$ cat src/rtl/pipe_hazard_ctrl_if.sv
// Hazard-source inputs and pipeline-control outputs of the hazard controller.
// The pipeline side is the master; the controller is the slave.
interface pipe_hazard_ctrl_if #(
    parameter int REG_W = 2,
    parameter int CNT_W = 16
);
    logic [REG_W-1:0] id_ra;
    logic [REG_W-1:0] id_rb;
    logic             id_uses_ra;
    logic             id_uses_rb;
    logic             ex_mem_read;
    logic [REG_W-1:0] ex_rd;
    logic             ex_branch_taken;
    logic             mem_busy;
    logic             irq;
    logic             pc_write_en;
    logic             ifid_write_en;
    logic             ifid_flush;
    logic             idex_flush;
    logic             pc_sel_int;
    logic             irq_ack;
    logic [CNT_W-1:0] stall_cnt;

    modport master (
        output id_ra, id_rb, id_uses_ra, id_uses_rb, ex_mem_read, ex_rd,
               ex_branch_taken, mem_busy, irq,
        input  pc_write_en, ifid_write_en, ifid_flush, idex_flush,
               pc_sel_int, irq_ack, stall_cnt
    );

    modport slave (
        input  id_ra, id_rb, id_uses_ra, id_uses_rb, ex_mem_read, ex_rd,
               ex_branch_taken, mem_busy, irq,
        output pc_write_en, ifid_write_en, ifid_flush, idex_flush,
               pc_sel_int, irq_ack, stall_cnt
    );
endinterface

$ cat src/rtl/pipe_hazard_ctrl.sv
// Pipeline hazard controller: load-use, branch flush, memory freeze and
// interrupt entry (drain, then vector), plus a saturating stall counter.
module pipe_hazard_ctrl #(
    parameter int REG_W        = 2,
    parameter int DRAIN_CYCLES = 3,
    parameter int CNT_W        = 16
) (
    input  logic                clk,
    input  logic                rst,
    pipe_hazard_ctrl_if.slave   hz
);
    typedef enum logic [1:0] {RUN, MEM_WAIT, INT_DRAIN, INT_VECTOR} state_t;

    localparam logic [3:0] DRAIN_INIT = 4'(DRAIN_CYCLES);

    state_t           state_reg, state_next;
    logic [3:0]       drain_reg, drain_next;
    logic [CNT_W-1:0] stall_cnt_reg;

    logic pc_we, ifid_we, ifid_fl, idex_fl, sel_int, ack;

    // Load-use detection, one comparator per ID source operand.
    logic [REG_W-1:0] src_reg [2];
    logic [1:0]       src_use;
    logic [1:0]       src_hit;
    logic             lu;

    assign src_reg[0] = hz.id_ra;
    assign src_reg[1] = hz.id_rb;
    assign src_use    = {hz.id_uses_rb, hz.id_uses_ra};

    genvar gi;
    generate
        for (gi = 0; gi < 2; gi++) begin : g_src
            assign src_hit[gi] = src_use[gi] && (src_reg[gi] == hz.ex_rd);
        end
    endgenerate

    assign lu = hz.ex_mem_read && (|src_hit);

    always_comb begin
        pc_we      = 1'b1;
        ifid_we    = 1'b1;
        ifid_fl    = 1'b0;
        idex_fl    = 1'b0;
        sel_int    = 1'b0;
        ack        = 1'b0;
        state_next = state_reg;
        drain_next = drain_reg;

        if (!rst) begin
            if (hz.mem_busy) begin
                // Freeze overrides everything; drain counter and vector are held.
                pc_we   = 1'b0;
                ifid_we = 1'b0;
                if (state_reg == RUN)
                    state_next = MEM_WAIT;
            end else begin
                case (state_reg)
                    RUN, MEM_WAIT: begin
                        state_next = RUN;
                        if (hz.ex_branch_taken) begin
                            ifid_fl = 1'b1;
                            idex_fl = 1'b1;
                        end else if (lu) begin
                            pc_we   = 1'b0;
                            ifid_we = 1'b0;
                            idex_fl = 1'b1;
                        end else if (hz.irq) begin
                            pc_we      = 1'b0;
                            ifid_fl    = 1'b1;
                            state_next = INT_DRAIN;
                            drain_next = DRAIN_INIT;
                        end
                    end
                    INT_DRAIN: begin
                        // A taken branch still redirects the PC so the saved
                        // return address becomes the branch target.
                        pc_we      = hz.ex_branch_taken;
                        ifid_fl    = 1'b1;
                        idex_fl    = hz.ex_branch_taken;
                        drain_next = drain_reg - 4'd1;
                        if (drain_reg == 4'd1)
                            state_next = INT_VECTOR;
                    end
                    INT_VECTOR: begin
                        sel_int    = 1'b1;
                        ifid_fl    = 1'b1;
                        ack        = 1'b1;
                        state_next = RUN;
                    end
                    default: state_next = RUN;
                endcase
            end
        end
    end

    always_ff @(posedge clk) begin
        if (rst) begin
            state_reg     <= RUN;
            drain_reg     <= '0;
            stall_cnt_reg <= '0;
        end else begin
            state_reg <= state_next;
            drain_reg <= drain_next;
            if (!pc_we && (stall_cnt_reg != '1))
                stall_cnt_reg <= stall_cnt_reg + CNT_W'(1);
        end
    end

    assign hz.pc_write_en   = pc_we;
    assign hz.ifid_write_en = ifid_we;
    assign hz.ifid_flush    = ifid_fl;
    assign hz.idex_flush    = idex_fl;
    assign hz.pc_sel_int    = sel_int;
    assign hz.irq_ack       = ack;
    assign hz.stall_cnt     = stall_cnt_reg;
endmodule

$ cat src/flat_wrapper.sv
// flat-port wrapper written by rule: the top's interface ports become plain ports
module pipe_hazard_ctrl_flat 
#(
    parameter int REG_W        = 2,
    parameter int DRAIN_CYCLES = 3,
    parameter int CNT_W        = 16
)
  (clk, rst, hz_id_ra, hz_id_rb, hz_id_uses_ra, hz_id_uses_rb, hz_ex_mem_read, hz_ex_rd, hz_ex_branch_taken, hz_mem_busy, hz_irq, hz_pc_write_en, hz_ifid_write_en, hz_ifid_flush, hz_idex_flush, hz_pc_sel_int, hz_irq_ack, hz_stall_cnt);
  pipe_hazard_ctrl_if #(.REG_W(REG_W), .CNT_W(CNT_W)) hz_i ();
  input  logic clk;
  input  logic rst;
  input wire logic [$bits(hz_i.id_ra)-1:0] hz_id_ra;
  input wire logic [$bits(hz_i.id_rb)-1:0] hz_id_rb;
  input wire logic [$bits(hz_i.id_uses_ra)-1:0] hz_id_uses_ra;
  input wire logic [$bits(hz_i.id_uses_rb)-1:0] hz_id_uses_rb;
  input wire logic [$bits(hz_i.ex_mem_read)-1:0] hz_ex_mem_read;
  input wire logic [$bits(hz_i.ex_rd)-1:0] hz_ex_rd;
  input wire logic [$bits(hz_i.ex_branch_taken)-1:0] hz_ex_branch_taken;
  input wire logic [$bits(hz_i.mem_busy)-1:0] hz_mem_busy;
  input wire logic [$bits(hz_i.irq)-1:0] hz_irq;
  output wire logic [$bits(hz_i.pc_write_en)-1:0] hz_pc_write_en;
  output wire logic [$bits(hz_i.ifid_write_en)-1:0] hz_ifid_write_en;
  output wire logic [$bits(hz_i.ifid_flush)-1:0] hz_ifid_flush;
  output wire logic [$bits(hz_i.idex_flush)-1:0] hz_idex_flush;
  output wire logic [$bits(hz_i.pc_sel_int)-1:0] hz_pc_sel_int;
  output wire logic [$bits(hz_i.irq_ack)-1:0] hz_irq_ack;
  output wire logic [$bits(hz_i.stall_cnt)-1:0] hz_stall_cnt;
  assign hz_i.id_ra = hz_id_ra;
  assign hz_i.id_rb = hz_id_rb;
  assign hz_i.id_uses_ra = hz_id_uses_ra;
  assign hz_i.id_uses_rb = hz_id_uses_rb;
  assign hz_i.ex_mem_read = hz_ex_mem_read;
  assign hz_i.ex_rd = hz_ex_rd;
  assign hz_i.ex_branch_taken = hz_ex_branch_taken;
  assign hz_i.mem_busy = hz_mem_busy;
  assign hz_i.irq = hz_irq;
  assign hz_pc_write_en = hz_i.pc_write_en;
  assign hz_ifid_write_en = hz_i.ifid_write_en;
  assign hz_ifid_flush = hz_i.ifid_flush;
  assign hz_idex_flush = hz_i.idex_flush;
  assign hz_pc_sel_int = hz_i.pc_sel_int;
  assign hz_irq_ack = hz_i.irq_ack;
  assign hz_stall_cnt = hz_i.stall_cnt;
  pipe_hazard_ctrl #(.REG_W(REG_W), .DRAIN_CYCLES(DRAIN_CYCLES), .CNT_W(CNT_W)) u_core (.clk(clk), .rst(rst), .hz(hz_i));
endmodule
$ cat config.mk
export PLATFORM = asap7
export DESIGN_NAME = pipe_hazard_ctrl_flat
export DESIGN_NICKNAME = d
export VERILOG_FILES = /design/src/rtl/pipe_hazard_ctrl_if.sv /design/src/rtl/pipe_hazard_ctrl.sv /design/src/flat_wrapper.sv
export SDC_FILE = /design/constraint.sdc
export NUM_CORES = 1
export LEC_CHECK = 0
export BUFFER_PORTS_ARGS = -buffer_cell BUFx2_ASAP7_75t_R
export CORE_MARGIN = 1.2
export CORE_UTILIZATION = 55
export CORNER = TC
export DETAILED_ROUTE_END_ITERATION = 12
export PLACE_DENSITY = 0.81
export SLEW_MARGIN = 20
export SYNTH_ARGS = -nofsm -noshare
export SYNTH_HDL_FRONTEND = slang
export SYNTH_SLANG_ARGS = --single-unit
$ cat constraint.sdc
# times in ps, capacitances in fF
create_clock -name clk -period 375 [get_ports clk]
set_clock_uncertainty 10 [all_clocks]
set_input_delay 37.5 -clock clk [delete_from_list [all_inputs] [get_ports clk]]
set_output_delay 37.5 -clock clk [all_outputs]
set_load 1 [all_outputs]
==> impl_results.md, run 1 <==
- Switching power of the nets: 0.0393 mW
- Post-CTS setup repair buffer count: 0
- Number of top-level pins: 36
- Max H-tree Level: 1
- Hold buffer count at cts: 0
- Vert. Die Dim: 8.85 µm
- Static leakage power: 22.6 nW
- HPWL after detailed placement: 367 µm
- Clock-pin transition on the worst setup and hold timing paths: 39 ps
- Arrival @ worst endpoint: around 300 ps
- Core Footprint: roughly 40 µm²
- Nature of the critical path startpoint: register
- Grt ovf: 0
- Final number of max-transition violations: 0
- Data required time at the worst endpoint: 328 ps
- Area after detailed placement: 26.3 µm²
- Area taken by flip-flops and latches: roughly 6.4 µm²
- Critical path endpoint category: output pin
- Vias per cell: roughly 7.0
- Share of layout cells above drive strength 1: 35.6%
- Buffer depth of the longest clock path: 2
- Setup tns final: 0 ps
- Global-route wire length before repair: approximately 760 µm
- Classification of the worst-slack hold path: in -> reg
- Final wirelength: ~460 µm
- Number of nets in the final layout: 237
- Result of the run: completed
- Post-synthesis cell type with the largest combined area: DFFHQNx1
- Most used flip-flop cell after synthesis: DFFHQNx1
- Maximum number of pins on one net before global-route repair: 21
- Flop pwr share: a little over half
- Beginning of the worst hold path: hz_mem_busy
- Number of DRC markers in iteration 0: a little under 60
- Post-layout total power: 0.137 mW
- Top cells by area, synth: DFFHQNx1, AO21x1, NOR2x1, INVx1, NAND2x1
- Internal portion of total power: 0.0973 mW
- Portion of synthesized cell area occupied by the leading cell type: between 20 and 30%
- Unrepaired setup endpoints after global routing: false
- Number of cells produced by synthesis: 188
- Number of CTS-inserted buffers: 3
- Source-to-sink clock delay at the later pin of the worst-skew pair: 49 ps
- # rows: 23
- Clock root cell: BUFx2
- Mean instance size in the synthesized netlist: 0.122 µm²
- Total number of vias: approximately 1900
- DRC viols: 0
- Syn Nets: 202
- Post-Synthesis Cell Area: 22.9 µm²
- Routed wire per std cell: ~1.7 µm
- Reg-to-reg slack, setup: 49 ps
- Max VDD drop: 0.00186 V
- Worst-case reg-to-reg path depth: 5
- Highest net fanout along the worst path: 15
- Start-to-end type of the worst setup path: reg -> out
- Flops & latches, synth: 22
- Number of warning messages in the yosys log: 1
- Die Width: 8.85 µm
- Total die area: 78.3 µm²
- Register area share after synthesis: 28.0%
- Final clock period utilization by the worst path: 92.6%
- Worst reg2reg path startpoint: u_core.hz.stall_cnt[1]$_SDFFE_PP0P_
- Total M3 wirelength after detailed routing: 223 µm
- Share of power burned in combinational logic: 20.6%
- Number of clock sinks: 22
- Cell total after placement: around 260
- Max-slew headroom: 61.9%
- Depth of the worst hold-timing path: 3
- Library cells used by synthesis: 32
- Combined global-route utilization of all metal layers: 7.45%
- Fmax achieved: 2.88 GHz
- Max_cap viols: 0
- Post_cts resized: 0
- Final ANT Viol Nets: 0
- Max FFs per register: 16
- End of the worst hold path: u_core.state_reg[1]$_SDFFE_PP0P_
- CTS tree: built
- Routability congestion estimate from global placement: 0.506
- Tmin final: 347 ps
- Diode count: 0
- Post-route cell area: 26.6 µm²
- Endpoint of the worst register-to-register path: u_core.hz.stall_cnt[6]$_SDFFE_PP0P_
- Commonest cells in the synthesized netlist: INVx1, DFFHQNx1, AO21x1, NOR2x1, NAND2x1
- Switching Share: between 20 and 30%
- Power share of the clock group: 25.5%
- Buffers on Ports: 35
- Length of routed M4 wiring: 54 µm
- Share of async-settable or async-resettable flops after synthesis: 0%
- Final hold violation count: 0
- Most repeated cell in the gate-level netlist after synthesis: INVx1
- Final setup vio count: 0
- Actual slew at the worst max-slew pin: 122 ps
- Detailed-routing iteration count for the pre-antenna-repair pass: 3
- Final cell count without fillers: 268
- Power per standard cell area: 5140 nW/µm²
- Footprint of the multi-input gates: 14.6 µm²
- M2 layer wirelength in the final routing: about 170 µm
- Hold Slack: 6.84 ps
- Starting density of the core: just under 60%
- Area growth syn-to-layout: 16.2%
- Via count of the first global-routing pass: 1690
- Fillcell total: 217
[placed cells by master (no fill, tap or decap), types with 3 or more instances in the layout]
cell | synthesis | layout
OR4x2 | 4 | 4
OAI21x1 | 5 | 5
BUFx3 | 1 | 3
AO21x1 | 13 | 13
OA21x2 | 4 | 4
BUFx2 | 4 | 38
OA211x2 | 3 | 3
XOR2x2 | 4 | 4
OR4x1 | 4 | 4
AND4x1 | 5 | 5
NAND2x1 | 12 | 12
AND2x2 | 9 | 9
OR2x2 | 4 | 4
AND3x1 | 8 | 8
DFFHQNx1 | 22 | 22
INVx1 | 25 | 25
NOR2x1 | 13 | 13
OR5x1 | 6 | 6
AOI211x1 | 5 | 5
NOR3x1 | 3 | 3
AND5x1 | 7 | 7
OR3x1 | 11 | 11
[metrics by stage]
step,utilization (%),setup WS (ps)
6_report,67.2,27.6
5_1_grt,67.2,17.6
4_1_cts,67.2,30.7
3_5_place_dp,66.4,56.7
3_3_place_gp,66.4,61.6
2_1_floorplan,-,80.3
[metal layers]
layer | vias to the layer above | part of all wire (%) | track usage, %
M4 | 21 | 12 | 3.12
M5 | 0 | 2.6 | 1.60
M3 | 137 | 48 | 14.7
M7 | - | 0 | 0
M6 | 0 | 0 | 0
M2 | 987 | 37 | 16.6
M1 | 740 | - | -
[critical path, stage by stage, from the launching register on]
cell      delay, ps
DFFHQNx1         71
INVx1            30
OR5x1            91
NAND2x1          31
BUFx2            25
[logic make-up (layout without fill, tap and decap cells)]
group / count (synthesis) / after routing / synth area share, %
AND/OR/NAND/NOR: 88 / 88 / 37.8
AO/OA/AOI/OAI: 39 / 39 / 21.7
buffers and inverters: 33 / 67 / 8.22
flip-flops: 22 / 22 / 28.0
XOR/XNOR: 6 / 6 / 4.20
[worst max path at each step]
stage                                                 to  cells after the start                           startpoint
detailed placement  u_core.hz.stall_cnt[11]$_SDFFE_PP0P_                      5  u_core.hz.stall_cnt[1]$_SDFFE_PP0P_
finish                                    hz_pc_write_en                      4     u_core.state_reg[1]$_SDFFE_PP0P_
global placement     u_core.hz.stall_cnt[6]$_SDFFE_PP0P_                      5  u_core.hz.stall_cnt[1]$_SDFFE_PP0P_
global route                              hz_pc_write_en                      4     u_core.state_reg[1]$_SDFFE_PP0P_
floorplan           u_core.hz.stall_cnt[11]$_SDFFE_PP0P_                      5  u_core.hz.stall_cnt[1]$_SDFFE_PP0P_
CTS                                       hz_pc_write_en                      4     u_core.state_reg[1]$_SDFFE_PP0P_
[cell type report]
class | count | area share (%)
Clock buffer | 4 | 1.26
Inverter | 25 | 4.11
Multi-Input combinational cell | 133 | 54.9
Sequential cell | 22 | 24.1
Tap cell | 46 | 5.04
Timing Repair Buffer | 38 | 10.6
[power by group through the flow]
stage / clock network, mW / logic [mW] / registers [mW]
global placement: 0 / 0.0276 / 0.0766
finish: 0.0349 / 0.0282 / 0.0735
floorplan: 0 / 0.0219 / 0.0764
global route: 0.0372 / 0.0296 / 0.0737
CTS: 0.0353 / 0.0282 / 0.0735
detailed placement: 0 / 0.0281 / 0.0766
No activity file was read; power rests on OpenSTA's default activity.
==> run 2, diff against run 1 <==
--- a/config.mk
+++ b/config.mk
@@ -9,6 +9,7 @@
 export CORE_MARGIN = 1.2
 export CORE_UTILIZATION = 55
 export CORNER = TC
+export CTS_CLUSTER_DIAMETER = 5
 export DETAILED_ROUTE_END_ITERATION = 12
 export PLACE_DENSITY = 0.81
 export SLEW_MARGIN = 20
==> constraint.sdc (replaced) <==
# times in ps, capacitances in fF
create_clock -name clk -period 350 [get_ports clk]
set_clock_uncertainty 10 [all_clocks]
set_input_delay 35 -clock clk [delete_from_list [all_inputs] [get_ports clk]]
set_output_delay 35 -clock clk [all_outputs]
set_load 1 [all_outputs]
==> run 2 against run 1 <==
Against the previous run:
- critical path type unchanged
- critical endpoint unchanged
- sequential share of layout area down 0.16 points
- non-clock buffer count is 2 higher
- register-to-register slack got worse by 6 ps
- first-iteration DRC count down 29%
- largest cell class unchanged
- cell area rose by 0.66%
- combinational power is 9.2% higher
- via count is 1.5% lower
- clock power grew 8.6%
- count of clock-buffer cells in the layout unchanged
- wire length rose by 3.0%
- sequential cell count unchanged
==> impl_results.md, run 2 (synthesized netlist as in run 1, its figures left out) <==
- Result of the run: completed (unchanged)
- End of the worst hold path: u_core.state_reg[1]$_SDFFE_PP0P_ (unchanged)
- Nature of the critical path startpoint: register (unchanged)
- Number of clock sinks: 22 (unchanged)
- Setup tns final: 0 ps (unchanged)
- Detailed-routing iteration count for the pre-antenna-repair pass: 3 (unchanged)
- Vias per cell: 6.87 (was 7.03)
- Start-to-end type of the worst setup path: reg -> out (unchanged)
- Total die area: 78.3 µm² (unchanged)
- Total number of vias: 1856 (was 1885)
- Max-slew headroom: 64.9% (was 61.9%)
- Final number of max-transition violations: 0 (unchanged)
- Power per standard cell area: 5510 nW/µm² (was 5140 nW/µm²)
- Worst path slowest cell: DFFHQNx1 (was OR5x1)
- Final hold violation count: 0 (unchanged)
- Core Footprint: 39.6 µm² (unchanged)
- HPWL after detailed placement: 385 µm (was 367 µm)
- Source-to-sink clock delay at the later pin of the worst-skew pair: 49 ps (about the same)
- Number of DRC markers in iteration 0: 41 (was 58)
- Fmax achieved: 3.21 GHz
- Die Width: 8.85 µm (unchanged)
- Post-route cell area: 26.8 µm² (was 26.6 µm²)
- Hold buffer count at cts: 0 (unchanged)
- Diode count: 0 (unchanged)
- Max_cap viols: 0 (unchanged)
- Crit path buf inv count: 2 (unchanged)
- Number of nets in the final layout: 239 (was 237)
- Largest delay share family, worst path: simple AND/OR/NAND/NOR gates (unchanged)
- # rows: 23 (unchanged)
- Starting density of the core: 57.8% (unchanged)
- Worst-case reg-to-reg path depth: 5 (unchanged)
- Actual slew at the worst max-slew pin: 112 ps (was 122 ps)
- Buffers on Ports: 35 (unchanged)
- Post-CTS setup repair buffer count: 0 (unchanged)
- Fillcell total: 218 (was 217)
- Critical path endpoint category: output pin (unchanged)
- Max VDD drop: 0.00189 V (was 0.00186 V)
- Classification of the worst-slack hold path: in -> reg (unchanged)
- Most frequent standard cell in the layout excluding fill and tap cells: BUFx2 (unchanged)
- Worst reg2reg path startpoint: u_core.hz.stall_cnt[3]$_SDFFE_PP0P_ (was u_core.hz.stall_cnt[1]$_SDFFE_PP0P_)
- Routed wire per std cell: 1.77 µm (was 1.73 µm)
- CTS tree: built (unchanged)
- Max H-tree Level: 1 (unchanged)
- Area after detailed placement: 26.4 µm² (was 26.3 µm²)
- Beginning of the worst hold path: hz_mem_busy (unchanged)
- Global-route wire length before repair: 797 µm (was 763 µm)
- Arrival @ worst endpoint: 266 ps (was 300 ps)
- Cells along the critical path: INVx1 -> OR5x1 -> NAND2x1 -> BUFx2 (unchanged)
- Final setup vio count: 0 (unchanged)
- Final ANT Viol Nets: 0 (unchanged)
- Share of layout cells above drive strength 1: 36.2% (was 35.6%)
- Grt ovf: 0 (unchanged)
- Highest net fanout along the worst path: 7 (was 15)
- Endpoint of the worst register-to-register path: u_core.hz.stall_cnt[12]$_SDFFE_PP0P_ (was u_core.hz.stall_cnt[6]$_SDFFE_PP0P_)
- Data required time at the worst endpoint: 305 ps (was 328 ps)
- Clock-pin transition on the worst setup and hold timing paths: 38 ps (was 39 ps)
- Clock root cell: BUFx2 (unchanged)
- Area growth syn-to-layout: 16.9% (was 16.2%)
- Depth of the worst hold-timing path: 3 (unchanged)
- DRC viols: 0 (unchanged)
- Buffer depth of the longest clock path: 2 (unchanged)
- Unrepaired setup endpoints after global routing: false (unchanged)
- Maximum number of pins on one net before global-route repair: 21 (unchanged)
- Final clock period utilization by the worst path: 88.9%
- Via count of the first global-routing pass: 1766 (was 1690)
- Reg-to-reg slack, setup: 43 ps (was 49 ps)
- Delay of the slowest cell on the worst path: 70 ps (was 91 ps)
- Footprint of the multi-input gates: 14.6 µm² (unchanged)
- Combined global-route utilization of all metal layers: 7.76% (was 7.45%)
- Final wirelength: 477 µm (was 463 µm)
- Post_cts resized: 0 (unchanged)
- Max FFs per register: 16 (unchanged)
- Vert. Die Dim: 8.85 µm (unchanged)
- Beginning of the critical path: u_core.state_reg[1]$_SDFFE_PP0P_ (unchanged)
- Routability congestion estimate from global placement: 0.526 (was 0.506)
- Tmin final: 311 ps
- Number of CTS-inserted buffers: 3 (unchanged)
- Post-layout total power: 0.147 mW (was 0.137 mW)
- Static leakage power: 22.9 nW (was 22.6 nW)
- Commonest cells after routing, fill and taps aside: BUFx2, INVx1, DFFHQNx1 (unchanged)
- Number of top-level pins: 36 (unchanged)
- Area taken by flip-flops and latches: 6.42 µm² (unchanged)
-- run 2: changes by cell type in the layout (fill, tap and decap cells not counted), sizes merged --
cell | previous run | this run
BUF | 42 | 44
-- run 2: worst max-delay path by stage --
stage | to | slack [ps] | cells past startpoint
6_report | hz_pc_write_en | 39 | 4
2_1_floorplan | u_core.hz.stall_cnt[11]$_SDFFE_PP0P_ | 55 | 5
3_5_place_dp | u_core.hz.stall_cnt[12]$_SDFFE_PP0P_ | 50 | 5
3_3_place_gp | u_core.hz.stall_cnt[12]$_SDFFE_PP0P_ | 53 | 5
4_1_cts | hz_pc_write_en | 37 | 4
5_1_grt | hz_pc_write_en | 28 | 4
-- run 2: layout make-up --
type | instances | area share (%)
Sequential cell | 22 | 24.0
Clock buffer | 4 | 1.25
Timing Repair Buffer | 40 | 11.2
Multi-Input combinational cell | 133 | 54.5
Tap cell | 46 | 5.01
Inverter | 25 | 4.08
-- run 2: worst min-delay path, cell delays in order --
cell and delay, ps:
BUFx2 22, OAI21x1 15, AOI21x1 9
-- run 2: per-stage QoR --
stage / util (%) / hold slack, ps / worst slack, ps / instances
floorplan: - / 34.3 / 55.3 / 188
global placement: 66.8 / 57.9 / 52.6 / 266
detailed placement: 66.8 / 58.8 / 50.2 / 266
CTS: 67.6 / 3.04 / 37.0 / 270
global route: 67.6 / 1.43 / 27.6 / 270
finish: 67.6 / 3.84 / 38.7 / 270
-- run 2: power breakdown --
| group | internal (mW) | switching (mW) | total, mW |
|---|---|---|---|
| logic | 0.0141 | 0.0166 | 0.0308 |
| registers | 0.0763 | 0.00248 | 0.0788 |
| clock network | 0.0141 | 0.0238 | 0.0379 |
-- run 2: routing by layer --
metal	track usage (%)	wire [µm]	vias up
M7	0	0	-
M6	0	0	0
M5	2.04	13	0
M4	2.80	50	20
M3	15.4	229	113
M2	17.3	184	979
M1	-	-	744
==> run 3, diff against run 2 <==
--- a/config.mk
+++ b/config.mk
@@ -7,11 +7,11 @@
 export LEC_CHECK = 0
 export BUFFER_PORTS_ARGS = -buffer_cell BUFx2_ASAP7_75t_R
 export CORE_MARGIN = 1.2
-export CORE_UTILIZATION = 55
+export CORE_UTILIZATION = 56
 export CORNER = TC
 export CTS_CLUSTER_DIAMETER = 5
 export DETAILED_ROUTE_END_ITERATION = 12
-export PLACE_DENSITY = 0.81
+export PLACE_DENSITY = 0.82
 export SLEW_MARGIN = 20
 export SYNTH_ARGS = -nofsm -noshare
 export SYNTH_HDL_FRONTEND = slang
==> run 3 against run 2 <==
Against the previous run:
- setup slack got worse by 13 ps
- power down 4.5%
- worst hold slack improved by 2.3 ps
- count of clock-buffer cells in the layout shrank 1
- sequential power is essentially flat
- sequential share of layout area increased by 0.10 points
- cell area fell by 0.44%
- register-to-register slack about the same
- global-route usage is 0.24 points lower
- critical endpoint unchanged
==> impl_results.md, run 3 (synthesized netlist as in run 1, its figures left out) <==
- Start-to-end type of the worst setup path: reg -> out (unchanged)
- DRC viols: 0 (unchanged)
- Share of layout cells above drive strength 1: 35.9% (was 36.2%)
- Data required time at the worst endpoint: 305 ps (about the same)
- Diode count: 0 (unchanged)
- Classification of the worst-slack hold path: in -> reg (unchanged)
- Max VDD drop: 0.00222 V (was 0.00189 V)
- Highest net fanout along the worst path: 11 (was 7)
- Maximum number of pins on one net before global-route repair: 21 (unchanged)
- Final clock period utilization by the worst path: 92.7% (was 88.9%)
- Max-slew headroom: 65.5% (was 64.9%)
- Final wirelength: 467 µm (was 477 µm)
- Global-route wire length before repair: 760 µm (was 797 µm)
- Buffers on Ports: 35 (unchanged)
- Commonest cells after routing, fill and taps aside: BUFx2, INVx1, DFFHQNx1 (unchanged)
- Arrival @ worst endpoint: 279 ps (was 266 ps)
- Buffer depth of the longest clock path: 2 (unchanged)
- Cell total after placement: 266 (unchanged)
- Max_cap viols: 0 (unchanged)
- Post-CTS setup repair buffer count: 0 (unchanged)
- Actual slew at the worst max-slew pin: 111 ps (was 112 ps)
- Routability congestion estimate from global placement: 0.479 (was 0.526)
- Result of the run: completed (unchanged)
- Share of power burned in combinational logic: 21.8% (was 20.9%)
- # rows: 23 (unchanged)
- Clock-pin transition on the worst setup and hold timing paths: 36 ps (was 38 ps)
- HPWL after detailed placement: 379 µm (was 385 µm)
- Core Footprint: 39.2 µm² (was 39.6 µm²)
- Vert. Die Dim: 8.79 µm (was 8.85 µm)
- Hold buffer count at cts: 0 (unchanged)
- Final number of max-transition violations: 0 (unchanged)
- Grt ovf: 0 (unchanged)
- Vias per cell: 6.88 (was 6.87)
- Max FFs per register: 16 (unchanged)
- Max H-tree Level: 1 (unchanged)
- Fmax achieved: 3.08 GHz (was 3.21 GHz)
- Area growth syn-to-layout: 16.4% (was 16.9%)
- Unrepaired setup endpoints after global routing: false (unchanged)
- Final standard cell utilization of the core: 67.9% (was 67.6%)
- Post_cts resized: 0 (unchanged)
- Detailed-routing iteration count for the pre-antenna-repair pass: 2 (was 3)
- Static leakage power: 22.7 nW (was 22.9 nW)
- CTS tree: built (unchanged)
- Power share of the clock group: 22.2% (was 25.7%)
- Combined global-route utilization of all metal layers: 7.52% (was 7.76%)
- Power per standard cell area: 5280 nW/µm² (was 5510 nW/µm²)
- Die Width: 8.79 µm (was 8.85 µm)
- Final setup vio count: 0 (unchanged)
- Via count of the first global-routing pass: 1801 (was 1766)
- Number of CTS-inserted buffers: 3 (unchanged)
- Clock root cell: BUFx2 (unchanged)
- Tmin final: 324 ps (was 311 ps)
- Number of clock sinks: 22 (unchanged)
- Number of nets in the final layout: 239 (unchanged)
- Source-to-sink clock delay at the later pin of the worst-skew pair: 48 ps (was 49 ps)
- Internal portion of total power: 0.0995 mW (was 0.105 mW)
- Setup tns final: 0 ps (unchanged)
- Routed wire per std cell: 1.74 µm (was 1.77 µm)
- Critical path endpoint category: output pin (unchanged)
- Final ANT Viol Nets: 0 (unchanged)
- Area after detailed placement: 26.4 µm² (unchanged)
- Number of top-level pins: 36 (unchanged)
- Switching Share: 29.3% (was 29.1%)
- Total number of vias: 1850 (was 1856)
- Post-layout total power: 0.141 mW (was 0.147 mW)
- Starting density of the core: 58.3% (was 57.8%)
- Most frequent standard cell in the layout excluding fill and tap cells: BUFx2 (unchanged)
- Post-route cell area: 26.7 µm² (was 26.8 µm²)
- Flop pwr share: 56.0% (was 53.4%)
- Final hold violation count: 0 (unchanged)
- Final cell count without fillers: 269 (was 270)
- Number of DRC markers in iteration 0: 16 (was 41)
- Switching power of the nets: 0.0412 mW (was 0.0429 mW)
- Total die area: 77.3 µm² (was 78.3 µm²)
- Nature of the critical path startpoint: register (unchanged)
## run 3: cell count changes in the layout (fill, tap and decap cells not counted)
cell    change
BUFx4f      -1
## run 3: path summary, 6_finish.rpt
check / startpoint / end / slack (ps) / cells past startpoint
min: hz_mem_busy / u_core.state_reg[1]$_SDFFE_PP0P_ / 6 / 3
max reg2reg: u_core.hz.stall_cnt[3]$_SDFFE_PP0P_ / u_core.hz.stall_cnt[12]$_SDFFE_PP0P_ / 43 / 5
min reg2reg: u_core.hz.stall_cnt[14]$_SDFFE_PP0P_ / u_core.hz.stall_cnt[14]$_SDFFE_PP0P_ / 58 / 1
max: u_core.state_reg[1]$_SDFFE_PP0P_ / hz_pc_write_en / 26 / 4
## run 3: power groups by stage
stage,logic (mW),registers (mW),clock network [mW]
6_report,0.0307,0.0788,0.0313
5_1_grt,0.0320,0.0789,0.0336
4_1_cts,0.0306,0.0788,0.0313
3_5_place_dp,0.0306,0.0822,0
3_3_place_gp,0.0299,0.0821,0
2_1_floorplan,0.0234,0.0818,0
## run 3: cell type report
cell class	count	area [µm²]
Clock buffer	3	0.219
Tap cell	46	1.34
Sequential cell	22	6.42
Multi-Input combinational cell	133	14.6
Inverter	25	1.09
Timing Repair Buffer	40	2.99
Fill cell	206	12.6
## run 3: worst max-delay path, cell delays in order (launching register included)
cell and delay, ps:
DFFHQNx1 69, INVx1 29, OR5x1 80, NAND2x1 29, BUFx2 24
## run 3: layer usage
layer	wire length, µm	track usage (%)
M2	159	13.9
M5	21	3.00
M6	0	0
M3	248	17.2
M4	37	2.13
M7	0	0
## run 3: stage by stage
step                hold slack [ps]  worst slack (ps)
floorplan                      34.3              55.3
global placement               57.1              49.8
detailed placement             58.7              46.9
CTS                            5.22              25.6
global route                   3.61              15.4
finish                         6.13              25.6
